$ cat config.mk
export PLATFORM = ihp-sg13g2
export DESIGN_NAME = fetch_unit_flat
export DESIGN_NICKNAME = d
export VERILOG_FILES = /design/src/rtl/fetch_unit_pkg.sv /design/src/rtl/fetch_unit_if.sv /design/src/rtl/fetch_unit_skid_buffer.sv /design/src/rtl/fetch_unit.sv /design/src/flat_wrapper.sv
export SDC_FILE = /design/constraint.sdc
export NUM_CORES = 1
export LEC_CHECK = 0
export BUFFER_PORTS_ARGS = -buffer_cell sg13g2_buf_2
export CAP_MARGIN = 10
export CORE_ASPECT_RATIO = 1.2
export CORE_MARGIN = 18
export CORE_UTILIZATION = 55
export CTS_CLUSTER_DIAMETER = 40
export DETAILED_ROUTE_END_ITERATION = 8
export GPL_TIMING_DRIVEN = 0
export PLACE_DENSITY = 0.81
export SLEW_MARGIN = 15
export SYNTH_ARGS = -nofsm -noshare
export SYNTH_HDL_FRONTEND = slang
export SYNTH_SLANG_ARGS = --single-unit
export TNS_END_PERCENT = 1
$ cat constraint.sdc
create_clock -name clk -period 1.7 [get_ports clk]
set_input_delay 0.255 -clock clk [delete_from_list [all_inputs] [get_ports clk]]
set_output_delay 0.255 -clock clk [all_outputs]
set_load 0.05 [all_outputs]
$ cat src/rtl/fetch_unit_pkg.sv
// fetch_unit_pkg
//  Shared definitions for the instruction-fetch slice: reset PC default,
//  NOP encoding, PC step, the {pc, inst} entry carried by the skid buffer,
//  and a helper that word-aligns a byte PC.
package fetch_unit_pkg;

  localparam logic [31:0] DEFAULT_RESET_PC = 32'h0000_0000;
  localparam logic [31:0] NOP_INST         = 32'h0000_0013;
  localparam logic [31:0] PC_STEP          = 32'd4;

  // One buffered fetch result; pc sits in the upper half of the 64-bit word
  typedef struct packed {
    logic [31:0] pc;
    logic [31:0] inst;
  } fetchEntry_t;

  // Redirect targets may be misaligned; the low two bits are simply dropped
  function automatic logic [31:0] alignPc(input logic [31:0] pc);
    return {pc[31:2], 2'b00};
  endfunction

endpackage

$ cat src/rtl/fetch_unit_if.sv
// fetch_unit_if
//  Bundles the instruction-memory port, the redirect request from execute
//  and the valid/ready instruction handshake towards decode.
//  master : the fetch unit (drives imem_addr and the instruction outputs)
//  slave  : the environment (memory, execute and decode)
//  Signals:
//   imem_addr   word address to the memory (ADDR_BITS wide)
//   imem_data   memory read data, valid one cycle after the address
//   redirect    one-cycle pulse to restart fetch at redirect_pc
//   redirect_pc byte target of the redirect
//   inst_valid  inst_out/inst_pc hold a valid instruction
//   inst_ready  decode accepts the instruction this cycle
//   inst_out    instruction word
//   inst_pc     byte PC of inst_out
interface fetch_unit_if #(
  parameter int ADDR_BITS = 32
);

  logic [ADDR_BITS-1:0] imem_addr;
  logic [31:0]          imem_data;
  logic                 redirect;
  logic [31:0]          redirect_pc;
  logic                 inst_valid;
  logic                 inst_ready;
  logic [31:0]          inst_out;
  logic [31:0]          inst_pc;

  modport master (
    output imem_addr,
    input  imem_data,
    input  redirect,
    input  redirect_pc,
    output inst_valid,
    input  inst_ready,
    output inst_out,
    output inst_pc
  );

  modport slave (
    input  imem_addr,
    output imem_data,
    output redirect,
    output redirect_pc,
    input  inst_valid,
    output inst_ready,
    input  inst_out,
    input  inst_pc
  );

endinterface

$ cat src/rtl/fetch_unit_skid_buffer.sv
// fetch_skid_buffer
//  Small circular FIFO holding fetched {pc, inst} entries between the
//  memory response and decode. Head/tail pointers wrap modulo DEPTH.
//  Ports:
//   clk, rst  clock and synchronous active-high reset
//   i_push    write i_data at the tail
//   i_data    entry to write
//   i_pop     drop the head entry
//   i_flush   empty the FIFO (dominates push and pop)
//   o_count   number of valid entries
//   o_head    entry at the head (meaningful only when o_count != 0)
module fetch_skid_buffer #(
  parameter int WIDTH = 64,
  parameter int DEPTH = 2
) (
  input  logic                       clk,
  input  logic                       rst,
  input  logic                       i_push,
  input  logic [WIDTH-1:0]           i_data,
  input  logic                       i_pop,
  input  logic                       i_flush,
  output logic [$clog2(DEPTH+1)-1:0] o_count,
  output logic [WIDTH-1:0]           o_head
);

  localparam int PTR_W = $clog2(DEPTH);
  localparam int CNT_W = $clog2(DEPTH + 1);

  logic [WIDTH-1:0] r_mem [DEPTH];
  logic [PTR_W-1:0] r_head;
  logic [PTR_W-1:0] r_tail;
  logic [CNT_W-1:0] r_count;

  // Explicit wrap so non-power-of-two depths would still work
  function automatic logic [PTR_W-1:0] nextPtr(input logic [PTR_W-1:0] ptr);
    return (ptr == PTR_W'(DEPTH - 1)) ? '0 : ptr + 1'b1;
  endfunction

  // Pointer and occupancy bookkeeping; push+pop together keeps the count
  always_ff @(posedge clk) begin
    if (rst || i_flush) begin
      r_head  <= '0;
      r_tail  <= '0;
      r_count <= '0;
    end else begin
      if (i_push) begin
        r_tail <= nextPtr(r_tail);
      end
      if (i_pop) begin
        r_head <= nextPtr(r_head);
      end
      case ({i_push, i_pop})
        2'b10:   r_count <= r_count + 1'b1;
        2'b01:   r_count <= r_count - 1'b1;
        default: r_count <= r_count;
      endcase
    end
  end

  // Storage is left unreset; stale slots are never visible while count is 0
  always_ff @(posedge clk) begin
    if (i_push && !i_flush && !rst) begin
      r_mem[r_tail] <= i_data;
    end
  end

  assign o_count = r_count;
  assign o_head  = r_mem[r_head];

endmodule

$ cat src/rtl/fetch_unit.sv
// fetch_unit
//  Instruction-fetch stage. Owns the PC, drives the word address of a
//  memory with a one-cycle registered read, parks returned words in a skid
//  buffer and hands {pc, instruction} to decode over valid/ready.
//  Redirects from execute flush buffered and in-flight fetches.
//  Ports:
//   clk  rising-edge clock
//   rst  synchronous active-high reset
//   bus  fetch_unit_if.master (memory port, redirect, decode handshake)
//  Parameters:
//   RESET_PC   first byte PC fetched after reset
//   ADDR_BITS  memory word-address width
//   BUF_DEPTH  skid-buffer entries (2 or 4)
module fetch_unit
  import fetch_unit_pkg::*;
#(
  parameter logic [31:0] RESET_PC  = DEFAULT_RESET_PC,
  parameter int          ADDR_BITS = 32,
  parameter int          BUF_DEPTH = 2
) (
  input logic          clk,
  input logic          rst,
  fetch_unit_if.master bus
);

  localparam int CNT_W = $clog2(BUF_DEPTH + 1);

  logic [31:0]      r_pc;
  logic [31:0]      r_reqPc;
  logic             r_inflight;

  logic [CNT_W-1:0] w_count;
  logic [CNT_W:0]   w_occupancy;
  logic             w_valid;
  logic             w_deq;
  logic             w_issue;
  logic             w_push;
  logic [31:0]      w_issuePc;
  logic [31:0]      w_wordAddr;
  fetchEntry_t      w_pushEntry;
  fetchEntry_t      w_head;

  assign w_valid = (w_count != '0);
  assign w_deq   = w_valid & bus.inst_ready;

  // A redirect fetches its target this very cycle, bypassing pc_q
  assign w_issuePc     = bus.redirect ? alignPc(bus.redirect_pc) : r_pc;
  assign w_wordAddr    = {2'b00, w_issuePc[31:2]};
  assign bus.imem_addr = w_wordAddr[ADDR_BITS-1:0];

  // Only issue when the response is guaranteed a free buffer slot
  assign w_occupancy = {1'b0, w_count} + {{CNT_W{1'b0}}, r_inflight}
                     - {{CNT_W{1'b0}}, w_deq};
  assign w_issue     = bus.redirect || (w_occupancy < (CNT_W + 1)'(BUF_DEPTH));

  // The response landing in a redirect cycle belongs to the old stream
  assign w_push      = r_inflight & ~bus.redirect;
  assign w_pushEntry = '{pc: r_reqPc, inst: bus.imem_data};

  // PC, in-flight flag and the PC tag of the outstanding read
  always_ff @(posedge clk) begin
    if (rst) begin
      r_pc       <= RESET_PC;
      r_reqPc    <= '0;
      r_inflight <= 1'b0;
    end else begin
      r_inflight <= w_issue;
      if (w_issue) begin
        r_reqPc <= w_issuePc;
        r_pc    <= w_issuePc + PC_STEP;
      end
    end
  end

  fetch_skid_buffer #(
    .WIDTH ($bits(fetchEntry_t)),
    .DEPTH (BUF_DEPTH)
  ) u_buffer (
    .clk     (clk),
    .rst     (rst),
    .i_push  (w_push),
    .i_data  (w_pushEntry),
    .i_pop   (w_deq),
    .i_flush (bus.redirect),
    .o_count (w_count),
    .o_head  (w_head)
  );

  // Outputs read as zero whenever nothing valid is buffered
  assign bus.inst_valid = w_valid;
  assign bus.inst_out   = w_valid ? w_head.inst : '0;
  assign bus.inst_pc    = w_valid ? w_head.pc   : '0;

endmodule

$ cat src/flat_wrapper.sv
// flat-port wrapper written by rule: the top's interface ports become plain ports
module fetch_unit_flat import fetch_unit_pkg::*;
#(
  parameter logic [31:0] RESET_PC  = DEFAULT_RESET_PC,
  parameter int          ADDR_BITS = 32,
  parameter int          BUF_DEPTH = 2
)
  (clk, rst, bus_imem_addr, bus_imem_data, bus_redirect, bus_redirect_pc, bus_inst_valid, bus_inst_ready, bus_inst_out, bus_inst_pc);
  fetch_unit_if #(.ADDR_BITS(ADDR_BITS)) bus_i ();
  input logic clk;
  input logic rst;
  output wire logic [$bits(bus_i.imem_addr)-1:0] bus_imem_addr;
  input wire logic [$bits(bus_i.imem_data)-1:0] bus_imem_data;
  input wire logic [$bits(bus_i.redirect)-1:0] bus_redirect;
  input wire logic [$bits(bus_i.redirect_pc)-1:0] bus_redirect_pc;
  output wire logic [$bits(bus_i.inst_valid)-1:0] bus_inst_valid;
  input wire logic [$bits(bus_i.inst_ready)-1:0] bus_inst_ready;
  output wire logic [$bits(bus_i.inst_out)-1:0] bus_inst_out;
  output wire logic [$bits(bus_i.inst_pc)-1:0] bus_inst_pc;
  assign bus_imem_addr = bus_i.imem_addr;
  assign bus_i.imem_data = bus_imem_data;
  assign bus_i.redirect = bus_redirect;
  assign bus_i.redirect_pc = bus_redirect_pc;
  assign bus_inst_valid = bus_i.inst_valid;
  assign bus_i.inst_ready = bus_inst_ready;
  assign bus_inst_out = bus_i.inst_out;
  assign bus_inst_pc = bus_i.inst_pc;
  fetch_unit #(.RESET_PC(RESET_PC), .ADDR_BITS(ADDR_BITS), .BUF_DEPTH(BUF_DEPTH)) u_core (.clk(clk), .rst(rst), .bus(bus_i));
endmodule
$ cat ihp-sg13g2_excerpts/config.mk
# Excerpt of ihp-sg13g2/config.mk
# The design's config.mk overrides what is set with ?=.
export DONT_USE_CELLS += \
sg13g2_lgcp_1 \
sg13g2_sighold \
sg13g2_slgcp_1 \
sg13g2_dfrbp_2
export IO_PLACER_V ?= Metal2
export IO_PLACER_H ?= Metal3
export CORE_MARGIN ?= 17.5
export PLACE_DENSITY ?= 0.65
export MIN_ROUTING_LAYER    ?= Metal2
export MAX_ROUTING_LAYER    ?= Metal5
$ cat ihp-sg13g2_excerpts/tech.lef
# Excerpt of ihp-sg13g2/lef/sg13g2_tech.lef
LAYER Metal2
  TYPE ROUTING ;
  DIRECTION VERTICAL ;
  PITCH 0.48 ;
  WIDTH 0.20 ;
END Metal2
LAYER Metal3
  TYPE ROUTING ;
  DIRECTION HORIZONTAL ;
  PITCH 0.42 ;
  WIDTH 0.20 ;
END Metal3
LAYER Metal4
  TYPE ROUTING ;
  DIRECTION VERTICAL ;
  PITCH 0.48 ;
  WIDTH 0.20 ;
END Metal4
LAYER Metal5
  TYPE ROUTING ;
  DIRECTION HORIZONTAL ;
  PITCH 0.42 ;
  WIDTH 0.20 ;
END Metal5
# Excerpt of ihp-sg13g2/lef/sg13g2_stdcell.lef
SITE CoreSite
  CLASS CORE ;
  SIZE 0.48 BY 3.78 ;
END CoreSite
$ cat ihp-sg13g2_excerpts/setRC.tcl
# Excerpt of ihp-sg13g2/setRC.tcl
# kohm/um and pF/um, for estimates until the routed wires are extracted.
set_layer_rc -layer Metal2 -resistance 2.53519E-03 -capacitance 1.69121E-04
set_layer_rc -layer Metal3 -resistance 1.54329E-03 -capacitance 1.82832E-04
set_layer_rc -layer Metal4 -resistance 6.31424E-04 -capacitance 1.66454E-04
set_layer_rc -layer Metal5 -resistance 6.84051E-04 -capacitance 8.57431E-05
set_wire_rc -signal -resistance 2.07259E-03 -capacitance 1.73072E-04
set_wire_rc -clock -resistance 2.48603E-03 -capacitance 1.44812E-04
$ cat ihp-sg13g2_excerpts/cells.lib
/* Parts of the Liberty data used for synthesis and timing (excerpt, values as in the source).
   Cells: for some kinds of gate, the type with the most instances after synthesis of run 1. It also
   covers part of the worst setup path after layout of run 1. Delay tables are given for some arcs
   of that path. The other tables are samples, cut to their first index points. Other cells,
   attributes and tables are omitted. */
/* ihp-sg13g2/lib/sg13g2_stdcell_typ_1p20V_25C.lib */
library (sg13g2_stdcell_typ_1p20V_25C) {
  delay_model : table_lookup;
  capacitive_load_unit (1,pf);
  leakage_power_unit : "1pW";
  time_unit : "1ns";
  voltage_unit : "1V";
  nom_temperature : 25;
  nom_voltage : 1.2;
  operating_conditions (sg13g2_stdcell_typ_1p20V_25C) {
    process : 1;
    temperature : 25;
    voltage : 1.2;
  }
  power_lut_template (POWER_7x7ds1) {
    variable_1 : input_transition_time;
    variable_2 : total_output_net_capacitance;
  }
  lu_table_template (TIMING_DELAY_7x7ds1) {
    variable_1 : input_net_transition;
    variable_2 : total_output_net_capacitance;
  }
  power_lut_template (passive_POWER_7x1ds1) {
    variable_1 : input_transition_time;
  }
  cell (sg13g2_a21oi_1) {
    area : 9.072;
    cell_leakage_power : 114.477;
    pin (Y) {
      direction : "output";
      function : "!((A1*A2)+B1)";
      max_capacitance : 0.3;
    }
    pin (A1) {
      direction : "input";
      capacitance : 0.00301392;
      rise_capacitance : 0.00298592;
      fall_capacitance : 0.00304192;
    }
    pin (A2) {
      direction : "input";
      capacitance : 0.00304949;
      rise_capacitance : 0.00309582;
      fall_capacitance : 0.00300316;
    }
    pin (B1) {
      direction : "input";
      capacitance : 0.00287829;
      rise_capacitance : 0.0029488;
      fall_capacitance : 0.00280779;
    }
  }
  cell (sg13g2_buf_2) {
    area : 9.072;
    pin (X) {
      direction : "output";
      function : "A";
      max_capacitance : 0.6;
      timing () {
        related_pin : "A";
        timing_sense : positive_unate;
        timing_type : combinational;
        cell_rise (TIMING_DELAY_7x7ds1) {
          index_1 ("0.0186, 0.0966, 0.174, 0.3294, 0.6408, 1.263, 2.5074");
          index_2 ("0.001, 0.0468, 0.078, 0.1296, 0.216, 0.36, 0.6");
          values ( \
            "0.0560683, 0.126202, 0.169967, 0.241918, 0.362315, 0.562233, 0.895548", \
            "0.0935084, 0.164723, 0.20844, 0.280341, 0.400506, 0.601202, 0.934418", \
            "0.117733, 0.190429, 0.234213, 0.306203, 0.42641, 0.626761, 0.960431", \
            "0.152792, 0.229717, 0.272788, 0.344359, 0.46425, 0.664215, 0.997503", \
            "0.200937, 0.287749, 0.330368, 0.401223, 0.520785, 0.719891, 1.05289", \
            "0.26609, 0.368462, 0.411913, 0.48229, 0.601108, 0.800279, 1.13212", \
            "0.354724, 0.48041, 0.528316, 0.600564, 0.719995, 0.917843, 1.24889" \
          );
        }
      }
    }
    pin (A) {
      direction : "input";
      capacitance : 0.00261926;
      rise_capacitance : 0.002663;
      fall_capacitance : 0.00257552;
    }
  }
  cell (sg13g2_dfrbpq_1) {
    area : 48.9888;
    cell_leakage_power : 510.516;
    pin (Q) {
      direction : "output";
      function : "IQ";
      max_capacitance : 0.3;
    }
    pin (CLK) {
      direction : "input";
      capacitance : 0.00276968;
      rise_capacitance : 0.00296935;
      fall_capacitance : 0.00253673;
      internal_power () {
        rise_power (passive_POWER_7x1ds1) {
          index_1 ("0.0186, 0.0966");
          values ( \
            "0.0110468, 0.0106605" \
          );
        }
      }
    }
    pin (D) {
      direction : "input";
      capacitance : 0.00141962;
      rise_capacitance : 0.00140953;
      fall_capacitance : 0.00142972;
    }
    pin (RESET_B) {
      direction : "input";
      capacitance : 0.00508666;
      rise_capacitance : 0.00509659;
      fall_capacitance : 0.00507838;
    }
    ff (IQ,IQN) {
      clear : "RESET_B'";
      clocked_on : "CLK";
      next_state : "D";
    }
  }
  cell (sg13g2_mux2_1) {
    area : 18.144;
    cell_leakage_power : 246.339;
    pin (X) {
      direction : "output";
      function : "(!S*A0)+(S*A1)";
      max_capacitance : 0.3;
      internal_power () {
        related_pin : "S";
        rise_power (POWER_7x7ds1) {
          index_1 ("0.0186, 0.0966, 0.174");
          index_2 ("0.001, 0.0234, 0.039");
          values ( \
            "0.00907677, 0.00945737, 0.00948487", \
            "0.00898543, 0.00934673, 0.00940513", \
            "0.00895423, 0.00924473, 0.00930633" \
          );
        }
      }
    }
    pin (A0) {
      direction : "input";
      capacitance : 0.00278055;
      rise_capacitance : 0.00282301;
      fall_capacitance : 0.00273808;
    }
    pin (A1) {
      direction : "input";
      capacitance : 0.00288461;
      rise_capacitance : 0.0029269;
      fall_capacitance : 0.00284232;
    }
    pin (S) {
      direction : "input";
      capacitance : 0.00505031;
      rise_capacitance : 0.00509659;
      fall_capacitance : 0.00500403;
    }
  }
  cell (sg13g2_nand2_1) {
    area : 7.2576;
    cell_leakage_power : 81.2456;
    pin (Y) {
      direction : "output";
      function : "!(A*B)";
      max_capacitance : 0.3;
    }
    pin (A) {
      direction : "input";
      capacitance : 0.00288593;
      rise_capacitance : 0.00292764;
      fall_capacitance : 0.00284422;
    }
    pin (B) {
      direction : "input";
      capacitance : 0.00297812;
      rise_capacitance : 0.00309603;
      fall_capacitance : 0.0028602;
    }
  }
  cell (sg13g2_nand3b_1) {
    area : 12.7008;
    pin (Y) {
      direction : "output";
      function : "!(!A_N*B*C)";
      max_capacitance : 0.3;
      timing () {
        related_pin : "A_N";
        timing_sense : positive_unate;
        timing_type : combinational;
        cell_fall (TIMING_DELAY_7x7ds1) {
          index_1 ("0.0186, 0.0966, 0.174, 0.3294, 0.6408, 1.263, 2.5074");
          index_2 ("0.001, 0.0234, 0.039, 0.0648, 0.108, 0.18, 0.3");
          values ( \
            "0.0761481, 0.214057, 0.307378, 0.461502, 0.71923, 1.14883, 1.86472", \
            "0.107709, 0.245637, 0.339225, 0.493611, 0.751407, 1.18122, 1.89755", \
            "0.127132, 0.265134, 0.35891, 0.513288, 0.772956, 1.2013, 1.91731", \
            "0.155041, 0.292877, 0.386609, 0.541097, 0.799201, 1.22905, 1.94541", \
            "0.192686, 0.330485, 0.424028, 0.578499, 0.836764, 1.26663, 1.98261", \
            "0.239366, 0.381156, 0.473999, 0.627672, 0.88559, 1.31557, 2.03175", \
            "0.293573, 0.447047, 0.540555, 0.693723, 0.950757, 1.38022, 2.09688" \
          );
        }
      }
    }
    pin (A_N) {
      direction : "input";
      capacitance : 0.00222256;
      rise_capacitance : 0.00225252;
      fall_capacitance : 0.00219259;
    }
    pin (B) {
      direction : "input";
      capacitance : 0.00297309;
      rise_capacitance : 0.00307879;
      fall_capacitance : 0.00286738;
    }
    pin (C) {
      direction : "input";
      capacitance : 0.00298984;
      rise_capacitance : 0.00311115;
      fall_capacitance : 0.00286853;
    }
  }
  cell (sg13g2_nor2_1) {
    area : 7.2576;
    cell_leakage_power : 82.9235;
    pin (Y) {
      direction : "output";
      function : "!(A+B)";
      max_capacitance : 0.3;
    }
    pin (A) {
      direction : "input";
      capacitance : 0.00304068;
      rise_capacitance : 0.00301218;
      fall_capacitance : 0.00306918;
    }
    pin (B) {
      direction : "input";
      capacitance : 0.00291906;
      rise_capacitance : 0.00299277;
      fall_capacitance : 0.00284534;
    }
  }
}
== Use of the excerpt's cells after synthesis of run 1 ==
{| class="wikitable"
|+ Instances and area
! cell !! count !! area (µm²)
|-
| dfrbpq_1 || 190 || 9307.9
|-
| mux2_1 || 154 || 2794.2
|-
| nand2_1 || 93 || 675.0
|-
| a21oi_1 || 88 || 798.3
|-
| nor2_1 || 71 || 515.3
|-
| buf_2 || 28 || 254.0
|-
| nand3b_1 || 10 || 127.0
|-
| other types (30) || 327 || 3282.2
|-
| total || 961 || 17753.9
|}

== Slew, load and delay along the final worst setup path of run 1 ==
Extracted parasitics: loads include the wires, and delays are computed at the effective capacitance, not at the whole load.

* Kind: in2reg
* Input arrival: 0.2550 ns

{| class="wikitable"
|+ Arc by arc
! cell !! arc !! edges !! wire delay to the input (ns) !! input slew (ns) !! fanout !! output load (pF) !! arc delay (ns) !! output arrival (ns)
|-
| buf_2 || A to X || fall to fall || 0.0000 || 0.0001 || 2 || 0.0259 || 0.0855 || 0.3406
|-
| buf_16 || A to X || fall to fall || 0.0004 || 0.0510 || 3 || 0.0328 || 0.0841 || 0.4250
|-
| buf_8 || A to X || fall to fall || 0.0004 || 0.0230 || 8 || 0.0728 || 0.0889 || 0.5143
|-
| buf_16 || A to X || fall to fall || 0.0039 || 0.0426 || 3 || 0.0202 || 0.0779 || 0.5961
|-
| buf_2 || A to X || fall to fall || 0.0002 || 0.0206 || 8 || 0.0499 || 0.1261 || 0.7224
|-
| nand3b_1 || A_N to Y || fall to fall || 0.0021 || 0.0852 || 2 || 0.0100 || 0.1586 || 0.8830
|-
| a22oi_1 || A1 to Y || fall to rise || 0.0001 || 0.1081 || 4 || 0.0219 || 0.2136 || 1.0967
|-
| and3_1 || A to X || rise to rise || 0.0005 || 0.2164 || 1 || 0.0091 || 0.1824 || 1.2796
|-
| buf_8 || A to X || rise to rise || 0.0000 || 0.0580 || 2 || 0.0133 || 0.0798 || 1.3595
|-
| buf_2 || A to X || rise to rise || 0.0001 || 0.0220 || 8 || 0.0340 || 0.1080 || 1.4676
|-
| nand4_1 || C to Y || rise to fall || 0.0003 || 0.0783 || 2 || 0.0120 || 0.1874 || 1.6553
|-
| mux2_1 || S to X || fall to rise || 0.0002 || 0.1890 || 1 || 0.0072 || 0.1915 || 1.8470
|-
| o21ai_1 || B1 to Y || rise to fall || 0.0001 || 0.0470 || 1 || 0.0051 || 0.0567 || 1.9038
|}

* Arrival: 1.9039 ns
* Required time: 1.9435 ns
* Setup slack: 0.0396 ns

==> results of run 1 <==
layer usage:
layer / track usage (%) / vias up / wire length [um] / part of all wire (%)
Metal1: - / 4200 / - / -
Metal2: 27.7 / 3695 / 20800 / 53
Metal3: 16.1 / 287 / 16200 / 41
Metal4: 1.33 / 0 / 2290 / 5.8
Metal5: 0 / - / 0 / 0
final cells by class:
cell class | count | area, um^2 | area share (%)
flip-flops and latches | 190 | 9310 | 39.8
multi-input cells | 673 | 7580 | 32.4
repair buffers | 226 | 2580 | 11.0
clock buffers | 49 | 1500 | 6.43
tie cells | 194 | 1410 | 6.02
plain buffers | 83 | 943 | 4.03
inverters | 12 | 65.3 | 0.279
clock inverters | 2 | 10.9 | 0.0465
what timing repair did:
| action | in CTS | in global routing |
|---|---|---|
| setup buffers | 2 | 4 |
| resized for setup | 100 | 57 |
| endpoints found under the setup margin | 272 | 99 |
| hold buffers | 0 | 0 |
| pin swaps | 1 | 2 |
report_power, final:
part	internal [mW]	switching (mW)
clock	2.80	1.36
sequential	6.85	0.224
combinational	0.655	0.726
through the flow:
| stage | TNS (ns) | setup slack [ns] | cell area (um^2) |
|---|---|---|---|
| final | 0 | 0.0396 | 23400 |
| after global routing | -0.167 | -0.0369 | 23400 |
| after CTS | -0.0315 | -0.0163 | 23100 |
| after detailed placement | -168.10 | -1.04 | 21000 |
| after global placement | -0.000594 | -0.000594 | 20600 |
| after floorplan | 0 | 0.149 | 19100 |
worst max path at each step:
stage	startpoint	to	cells past startpoint
5_1_grt	register	bus_inst_out[17]	7
2_1_floorplan	bus_redirect	u_core.r_pc[19]$_SDFFE_PP0P_	10
4_1_cts	bus_redirect	u_core.r_pc[29]$_SDFFE_PP0P_	13
6_report	bus_redirect	u_core.r_pc[29]$_SDFFE_PP0P_	13
3_3_place_gp	bus_redirect	u_core.r_pc[16]$_SDFFE_PP0P_	9
3_5_place_dp	bus_redirect	u_core.r_pc[5]$_SDFFE_PP0P_	15
cell usage after synthesis (all sizes together) (18+ instances only):
library cell	count
nor2b	18
mux2	156
a21oi	89
nor2	72
dfrbpq	190
nand3	40
nand2	93
nor3	38
o21ai	26
nand2b	65
buf	83
sequential cells by signal, summed over array words and instances, names as in the netlist, named ones only:
register / count
u_core.r_inflight: 1
u_core.r_pc: 30
u_core.r_reqPc: 30
u_core.u_buffer.o_count: 2
u_core.u_buffer.r_head: 1
u_core.u_buffer.r_mem: 124
u_core.u_buffer.r_tail: 1
logic make-up (layout without fill, tap and decap cells):
family	after synthesis	in the layout
other	2	194
buffers and inverters	96	372
flip-flops	190	190
XOR/XNOR	10	10
multiplexers	156	156
AO/OA/AOI/OAI	121	121
AND/OR/NAND/NOR	386	386
critical path: stages:
cell and delay, ns:
buf_2 0.09, buf_16 0.08, buf_8 0.09, buf_16 0.08, buf_2 0.13, nand3b_1 0.16
a22oi_1 0.21, and3_1 0.18, buf_8 0.08, buf_2 0.11, nand4_1 0.19, mux2_1 0.19
o21ai_1 0.06
==> results.sh, run 1 <==
export IMPL_clockBufferDepth=3
export IMPL_synth_area_mux_share_pct=16.0
export IMPL_first_global_vias=8259
export IMPL_ctsRootBufferMaster="buf_8"
export IMPL_rr_worst_depth=12
export IMPL_final_common_cell="tiehi"
export IMPL_gr_total_overflow=0
export IMPL_cts_tree="built"
export IMPL_first_pass_iters=4
export IMPL_post_route_min_period_ns=1.66
export IMPL_synth_compound_area_share_pct=6.33
export IMPL_syn_area_um2=17800
export IMPL_synth_cell_types=37
export IMPL_synth_flop_cell="dfrbpq_1"
export IMPL_most_common_layout_cells="tiehi, dfrbpq_1, buf_2, mux2_1, nand2_1"
export IMPL_die_w_um=200
export IMPL_rsz0062_at_grt="true"
export IMPL_synthDominantCellAreaShare_pct=52.4
export IMPL_slew_viol_final=0
export IMPL_outcome="complete, but fails checks"
export IMPL_ys_ff_latch=190
export IMPL_drv_fanout=1
export IMPL_synth_area_leader_cell="dfrbpq_1"
export IMPL_crit_type="input pin to register"
export IMPL_cp_start_kind="input pin"
export IMPL_ioPinCount=165
export IMPL_htreeDepth=5
export IMPL_timing_rr_end="u_core.r_reqPc[9]$_SDFFE_PP0P_"
export IMPL_clock_latency_ns=0.38
export IMPL_nets=1497
export IMPL_setup_violations_final=0
export IMPL_clock_fmax_mhz=602
export IMPL_hold_end="u_core.u_buffer.r_mem[1][24]$_DFFE_PP_"
export IMPL_synth_comb_area_leader="simple AND/OR/NAND/NOR gates"
export IMPL_n_fill_cell=1337
export IMPL_grt_use_total_pct=11.0
export IMPL_drt_initial_drc_count=521
export IMPL_worst_path_max_fanout=8
export IMPL_dp_hpwl_mm=30.2
export IMPL_synth_area_top_cells="dfrbpq_1, mux2_1, a21oi_1"
export IMPL_cts_buffers=49
export IMPL_finalHoldViolations=0
export IMPL_vias_per_cell=5.73
export IMPL_synth_cells=961
export IMPL_grt_pass1_wl_mm=58.4
export IMPL_layout_cells_non_filler=1429
export IMPL_gp_congestion=0.530
export IMPL_taps=0
export IMPL_drtAntennaViolNets=0
export IMPL_num_antenna_cells=0
export IMPL_syn_mean_instance_area_um2=18.5
export IMPL_power_per_cell_area_nw_per_um2=539
export IMPL_rrSetupSlack_ns=0.11
export IMPL_synth_xor_area_share_pct=0.818
export IMPL_skew_ns=0.00694
export IMPL_antenna_found_initial=0
export IMPL_slew_headroom_pct=88.1
export IMPL_die_y_um=233
export IMPL_ir_drop_mv=6.22
export IMPL_worstHoldStart="bus_imem_data[24]"
export IMPL_synth_simple_gate_area_share_pct=19.0
export IMPL_holdWs_ns=0.0833
export IMPL_drc_errors=0
export IMPL_maxCapViolCount=0
export IMPL_finalPower_mw=12.6
export IMPL_core_um2=31600
export IMPL_worstMarginPinSlew_ns=0.298
export IMPL_r2r_start="u_core.r_inflight$_SDFF_PP0_"
export IMPL_worst_endpoint_arrival_ns=1.90
export IMPL_endpoint_kind="register"
export IMPL_drive_gt1_share_pct=22.1
export IMPL_via_count=8182
export IMPL_area_growth_pct=31.8
export IMPL_yosys_warnings=1
export IMPL_min_path_type="input pin to register"
export IMPL_die_area_um2=46600
export IMPL_grt_max_degree=17
export IMPL_hold_depth=2
export IMPL_wirelength_mm=39.3
export IMPL_path_clk_slew_ns=0.03
export IMPL_finalCoreUtilization_pct=74.2
export IMPL_rows=51
export IMPL_finalCritPeriodShare_pct=97.7
export IMPL_wl_per_cell_um=27.5
export IMPL_cts_sinks=190
export IMPL_placed_cells=1373
export IMPL_port_buffer_count=157
export IMPL_start_util_pct=56.3
export IMPL_violations="fanout limit"
export IMPL_p_leak_nw=697
export IMPL_ys_seq_area_share_pct=52.4
export IMPL_cp_required_ns=1.94
No activity file was read; power rests on OpenSTA's default activity.
==> run 2, diff against run 1 <==
--- a/config.mk
+++ b/config.mk
@@ -13,7 +13,7 @@
 export CTS_CLUSTER_DIAMETER = 40
 export DETAILED_ROUTE_END_ITERATION = 8
 export GPL_TIMING_DRIVEN = 0
-export PLACE_DENSITY = 0.81
+export PLACE_DENSITY = 0.85
 export SLEW_MARGIN = 15
 export SYNTH_ARGS = -nofsm -noshare
 export SYNTH_HDL_FRONTEND = slang
==> results.sh, run 2 (synthesis gave the netlist of run 1 again) <==
export IMPL_finalCritPeriodShare_pct=101
export IMPL_wirelength_mm=39.8
export IMPL_cts_sinks=190
export IMPL_dp_hpwl_mm=30.6
export IMPL_path_clk_slew_ns=0.03
export IMPL_first_pass_iters=5
export IMPL_post_route_min_period_ns=1.72
export IMPL_crit_type="input pin to register"
export IMPL_start_util_pct=56.3
export IMPL_worstMarginPinSlew_ns=0.311
export IMPL_nets=1495
export IMPL_die_area_um2=46600
export IMPL_via_count=8325
export IMPL_rrSetupSlack_ns=0.03
export IMPL_worst_path_max_fanout=8
export IMPL_ctsHoldBuffers=0
export IMPL_drtAntennaViolNets=0
export IMPL_holdWs_ns=0.0790
export IMPL_worst_endpoint_arrival_ns=1.97
export IMPL_grt_max_degree=17
export IMPL_endpoint_kind="register"
export IMPL_ioPinCount=165
export IMPL_r2r_start="u_core.r_inflight$_SDFF_PP0_"
export IMPL_n_fill_cell=1307
export IMPL_regMostFlops="u_core.u_buffer.r_mem"
export IMPL_skew_ns=0.00847
export IMPL_finalHoldViolations=0
export IMPL_largest_reg_flops=124
export IMPL_timing_rr_end="u_core.r_reqPc[3]$_SDFFE_PP0P_"
export IMPL_slew_viol_final=0
export IMPL_cts_buffers=49
export IMPL_grt_pass1_wl_mm=59.3
export IMPL_area_growth_pct=31.5
export IMPL_min_path_type="input pin to register"
export IMPL_violations="fanout limit, setup timing"
export IMPL_top_regs="u_core.u_buffer.r_mem: 124 flops, u_core.r_pc: 30 flops, u_core.r_reqPc: 30 flops"
export IMPL_multi_input_area_um2=7590
export IMPL_antenna_found_initial=0
export IMPL_htreeDepth=5
export IMPL_rows=51
export IMPL_worstHoldStart="bus_imem_data[28]"
export IMPL_die_w_um=200
export IMPL_ff_latch_area_um2=9310
export IMPL_die_y_um=233
export IMPL_vias_per_cell=5.83
export IMPL_ir_drop_mv=5.75
export IMPL_drc_errors=0
export IMPL_num_antenna_cells=0
export IMPL_most_common_layout_cells="tiehi, dfrbpq_1, buf_2, mux2_1, nand2_1"
export IMPL_hold_depth=2
export IMPL_p_leak_nw=707
export IMPL_gp_congestion=0.528
export IMPL_drv_fanout=1
export IMPL_slew_headroom_pct=87.6
export IMPL_final_common_cell="tiehi"
export IMPL_cp_start_kind="input pin"
export IMPL_preCtsSetupSlack_ns=-1.01
export IMPL_grt_use_total_pct=11.1
export IMPL_power_per_cell_area_nw_per_um2=540
export IMPL_wl_per_cell_um=27.9
export IMPL_clock_fmax_mhz=580
export IMPL_clockBufferDepth=3
export IMPL_gr_total_overflow=0
export IMPL_finalPower_mw=12.6
export IMPL_drt_initial_drc_count=586
export IMPL_setup_violations_final=2
export IMPL_ctsRootBufferMaster="buf_8"
export IMPL_hold_end="u_core.u_buffer.r_mem[0][28]$_DFFE_PP_"
export IMPL_maxCapViolCount=0
export IMPL_taps=0
export IMPL_first_global_vias=8508
export IMPL_core_um2=31600
export IMPL_cts_tree="built"
export IMPL_port_buffer_count=157
export IMPL_cp_required_ns=1.94
export IMPL_rr_worst_depth=12
export IMPL_rsz0062_at_grt="true"
export IMPL_drive_gt1_share_pct=22.0
export IMPL_clock_latency_ns=0.38
export IMPL_setup_ws_ns=-0.0236
export IMPL_outcome="complete, but fails checks"
run 2: worst max path at each step:
stage	start	endpoint	slack [ns]	cells past startpoint
after floorplan	bus_redirect	u_core.r_pc[19]$_SDFFE_PP0P_	0.15	10
after global placement	bus_redirect	u_core.r_pc[19]$_SDFFE_PP0P_	0.02	10
after detailed placement	bus_redirect	u_core.r_reqPc[29]$_SDFFE_PP0P_	-1.01	15
after CTS	bus_redirect	u_core.r_pc[31]$_SDFFE_PP0P_	-0.01	13
after global routing	register	bus_inst_pc[12]	-0.05	6
final	bus_redirect	u_core.r_pc[31]$_SDFFE_PP0P_	-0.02	13
run 2: what timing repair did:
item                       4_1_cts  5_1_grt
gates resized for setup         93       59
setup endpoints to repair      273      109
setup buffers                    0        6
pin swaps                        1        4
run 2: power by group:
group / switching (mW) / internal [mW]
logic: 0.729 / 0.644
registers: 0.229 / 6.85
clock network: 1.35 / 2.79
total: 2.31 / 10.3
run 2: area by class of cell:
class                   instances  area share [%]
plain buffers                  81            3.82
clock buffers                  49            6.44
flip-flops and latches        190            39.9
clock inverters                 2          0.0466
tie cells                     194            6.03
repair buffers                226            11.0
inverters                      12           0.287
multi-input cells             673            32.5
run 2: through the flow:
step	instances	TNS, ns	util, %	instance area [um^2]
after floorplan	1153	0	-	19100
after global placement	1310	0	65.2	20600
after detailed placement	1373	-158.42	66.6	21000
after CTS	1422	-0.0145	72.8	23000
after global routing	1427	-1.25	74.0	23400
final	1427	-0.0287	74.0	23400
run 2: worst max-delay path, stage by stage:
cell and delay [ns]:
buf_2 0.08, buf_16 0.08, buf_8 0.09, buf_16 0.08
buf_1 0.15, nand3b_1 0.18, a22oi_1 0.21, and3_1 0.18
buf_8 0.08, buf_2 0.11, nand4_1 0.21, mux2_1 0.19
o21ai_1 0.06
run 2: routing by layer:
metal | part of all wire (%) | up-vias | GRT usage (%) | wire, um
Metal5 | 0.0050 | - | 0 | 2
Metal3 | 41 | 338 | 16.4 | 16300
Metal4 | 7.9 | 2 | 1.46 | 3140
Metal2 | 51 | 3794 | 27.9 | 20400
Metal1 | - | 4191 | - | -
==> run 3, diff against run 2 <==
--- a/config.mk
+++ b/config.mk
@@ -5,15 +5,17 @@
 export SDC_FILE = /design/constraint.sdc
 export NUM_CORES = 1
 export LEC_CHECK = 0
-export BUFFER_PORTS_ARGS = -buffer_cell sg13g2_buf_2
+export BUFFER_PORTS_ARGS = -buffer_cell sg13g2_buf_4
 export CAP_MARGIN = 10
+export CELL_PAD_IN_SITES_DETAIL_PLACEMENT = 0
+export CELL_PAD_IN_SITES_GLOBAL_PLACEMENT = 1
 export CORE_ASPECT_RATIO = 1.2
 export CORE_MARGIN = 18
-export CORE_UTILIZATION = 55
-export CTS_CLUSTER_DIAMETER = 40
+export CORE_UTILIZATION = 46
+export CTS_CLUSTER_DIAMETER = 100
 export DETAILED_ROUTE_END_ITERATION = 8
 export GPL_TIMING_DRIVEN = 0
-export PLACE_DENSITY = 0.85
+export PLACE_DENSITY = 0.87
 export SLEW_MARGIN = 15
 export SYNTH_ARGS = -nofsm -noshare
 export SYNTH_HDL_FRONTEND = slang
==> results.sh, run 3 (synthesis gave the netlist of run 1 again) <==
export IMPL_post_route_min_period_ns=1.63
export IMPL_critPathMaxStageDelay_ns=0.19
export IMPL_critPathTopFamily="buffers and inverters"
export IMPL_rsz0062_at_grt="true"
export IMPL_place_area_um2=21900
export IMPL_antenna_found_initial=0
export IMPL_gp_congestion=0.515
export IMPL_min_path_type="input pin to register"
export IMPL_cp_required_ns=1.44
export IMPL_tns_ns=0
export IMPL_sequentialPowerShare_pct=55.8
export IMPL_clock_fmax_mhz=615
export IMPL_nets=1497
export IMPL_cp_slowest_cell="mux2_2"
export IMPL_drive_gt1_share_pct=22.5
export IMPL_slew_viol_final=0
export IMPL_port_buffer_count=157
export IMPL_outcome="complete, but fails checks"
export IMPL_cts_tree="built"
export IMPL_wl_per_cell_um=27.1
export IMPL_cpMostUsedCell="buf_8"
export IMPL_endpoint_kind="output pin"
export IMPL_worstMarginPinSlew_ns=0.325
export IMPL_power_per_cell_area_nw_per_um2=525
export IMPL_most_common_layout_cells="tiehi, dfrbpq_1, mux2_1, buf_4, nand2_1"
export IMPL_n_fill_cell=1882
export IMPL_path_clk_slew_ns=0.03
export IMPL_rows=56
export IMPL_finalHoldViolations=0
export IMPL_maxCapViolCount=0
export IMPL_drv_fanout=1
export IMPL_swShare_pct=18.1
export IMPL_htreeDepth=5
export IMPL_setup_violations_final=0
export IMPL_die_area_um2=54100
export IMPL_r2r_start="u_core.r_inflight$_SDFF_PP0_"
export IMPL_rrSetupSlack_ns=0.13
export IMPL_final_common_cell="tiehi"
export IMPL_worst_endpoint_arrival_ns=1.37
export IMPL_hold_end="u_core.u_buffer.r_mem[1][12]$_DFFE_PP_"
export IMPL_p_leak_nw=1050
export IMPL_gr_total_overflow=0
export IMPL_regMostFlops="u_core.u_buffer.r_mem"
export IMPL_hold_depth=2
export IMPL_cts_sinks=190
export IMPL_die_y_um=251
export IMPL_wirelength_mm=38.8
export IMPL_worst_path_buf_inv=10
export IMPL_p_clk_share_pct=32.9
export IMPL_core_um2=37900
export IMPL_dp_hpwl_mm=30.7
export IMPL_drtAntennaViolNets=0
export IMPL_worstHoldStart="bus_imem_data[12]"
export IMPL_stdcell_area_um2=24100
export IMPL_first_pass_iters=4
export IMPL_violations="fanout limit"
export IMPL_area_growth_pct=35.8
export IMPL_largest_reg_flops=124
export IMPL_crit_type="input pin to output pin"
export IMPL_drt_initial_drc_count=394
export IMPL_clockBufferDepth=3
export IMPL_internal_power_mw=10.4
export IMPL_ioPinCount=165
export IMPL_ctsHoldBuffers=0
export IMPL_cp_start_kind="input pin"
export IMPL_cp_cell_sequence="buf_4 > buf_16 > buf_8 > buf_8 > buf_8 > buf_8 > buf_4 > buf_4 > buf_8 > mux2_2 > buf_8"
export IMPL_holdWs_ns=0.0773
export IMPL_ctsRootBufferMaster="buf_8"
export IMPL_start_util_pct=46.8
export IMPL_slew_headroom_pct=87.0
export IMPL_rr_worst_depth=12
export IMPL_via_count=7852
export IMPL_timing_rr_end="u_core.r_reqPc[9]$_SDFFE_PP0P_"
export IMPL_finalPower_mw=12.7
export IMPL_finalCritPeriodShare_pct=95.7
export IMPL_clock_latency_ns=0.37
export IMPL_worst_path_max_fanout=8
export IMPL_skew_ns=0.00908
export IMPL_first_global_vias=8283
export IMPL_drc_errors=0
export IMPL_top_regs="u_core.u_buffer.r_mem: 124 flops, u_core.r_pc: 30 flops, u_core.r_reqPc: 30 flops"
export IMPL_ir_drop_mv=7.54
export IMPL_power_switching_mw=2.30
export IMPL_die_w_um=215
export IMPL_grt_use_total_pct=9.56
export IMPL_grt_pass1_wl_mm=58.5
export IMPL_cts_buffers=49
export IMPL_num_antenna_cells=0
export IMPL_comb_power_share_pct=11.3
export IMPL_grt_max_degree=17
export IMPL_vias_per_cell=5.49
export IMPL_taps=0
run 3: cell types whose count changed in the layout (fill, tap and decap cells not counted), moves of 4 or more:
| cell | before | now |
|---|---|---|
| a21oi_1 | 71 | 67 |
| buf_8 | 70 | 78 |
| buf_4 | 36 | 146 |
| buf_2 | 159 | 43 |
| a21oi_2 | 18 | 22 |
run 3: per-stage QoR:
stage | std cells | setup slack, ns | utilization (%)
after global routing | 1429 | -0.0299 | 63.6
after CTS | 1427 | -0.0254 | 62.7
after global placement | 1310 | 0.0135 | 56.5
after floorplan | 1153 | 0.149 | -
after detailed placement | 1373 | -1.03 | 57.7
final | 1429 | 0.0739 | 63.6
run 3: worst register-to-register path, stage delays in order, from the launching register on:
cell	delay, ns
dfrbpq_1	0.17
buf_2	0.12
nor2b_2	0.14
o21ai_1	0.08
a21oi_1	0.09
buf_2	0.10
buf_4	0.12
buf_2	0.10
buf_4	0.12
buf_2	0.11
buf_2	0.13
nor2_1	0.05
nor3_1	0.10
run 3: what timing repair did:
item,in CTS,in global routing
pin swaps,0,2
hold endpoints to repair,0,0
endpoints found under the setup margin,269,95
setup buffers,4,2
gates resized for setup,71,57
run 3: layer usage:
layer   global-route usage (%)  up-vias  part of all wire, %  wire (um)
Metal5                       0        -                    0          0
Metal4                   0.591        0                  4.3       1680
Metal3                    14.7      186                   43      16600
Metal2                    24.0     3469                   53      20500
Metal1                       -     4197                    -          -
run 3: power groups by stage:
stage / registers [mW] / clock network [mW] / logic [mW]
3_5_place_dp: 7.12 / 0 / 1.34
2_1_floorplan: 7.04 / 0 / 0.926
6_report: 7.07 / 4.17 / 1.43
5_1_grt: 7.11 / 4.41 / 1.56
3_3_place_gp: 7.10 / 0 / 1.30
4_1_cts: 7.07 / 4.21 / 1.39
run 3: worst max-delay path by stage:
stage	end	from	cells after the start	slack [ns]
3_3_place_gp	u_core.r_pc[28]$_SDFFE_PP0P_	bus_redirect	10	0.01
5_1_grt	bus_inst_out[19]	register	7	-0.03
3_5_place_dp	u_core.r_reqPc[2]$_SDFFE_PP0P_	bus_redirect	15	-1.03
2_1_floorplan	u_core.r_pc[19]$_SDFFE_PP0P_	bus_redirect	10	0.15
4_1_cts	bus_inst_out[29]	u_core.u_buffer.o_count[1]$_SDFFE_PP0P_	8	-0.03
6_report	bus_imem_addr[7]	bus_redirect	11	0.07
run 3: area by class of cell:
cell class              instances  area (um^2)  area share (%)
clock inverters                 2         10.9          0.0452
multi-input cells             673         7610            31.6
flip-flops and latches        190         9310            38.6
clock buffers                  49         1500            6.24
inverters                      12         67.1           0.278
repair buffers                226         3270            13.6
tie cells                     194         1410            5.84
plain buffers                  83          929            3.85
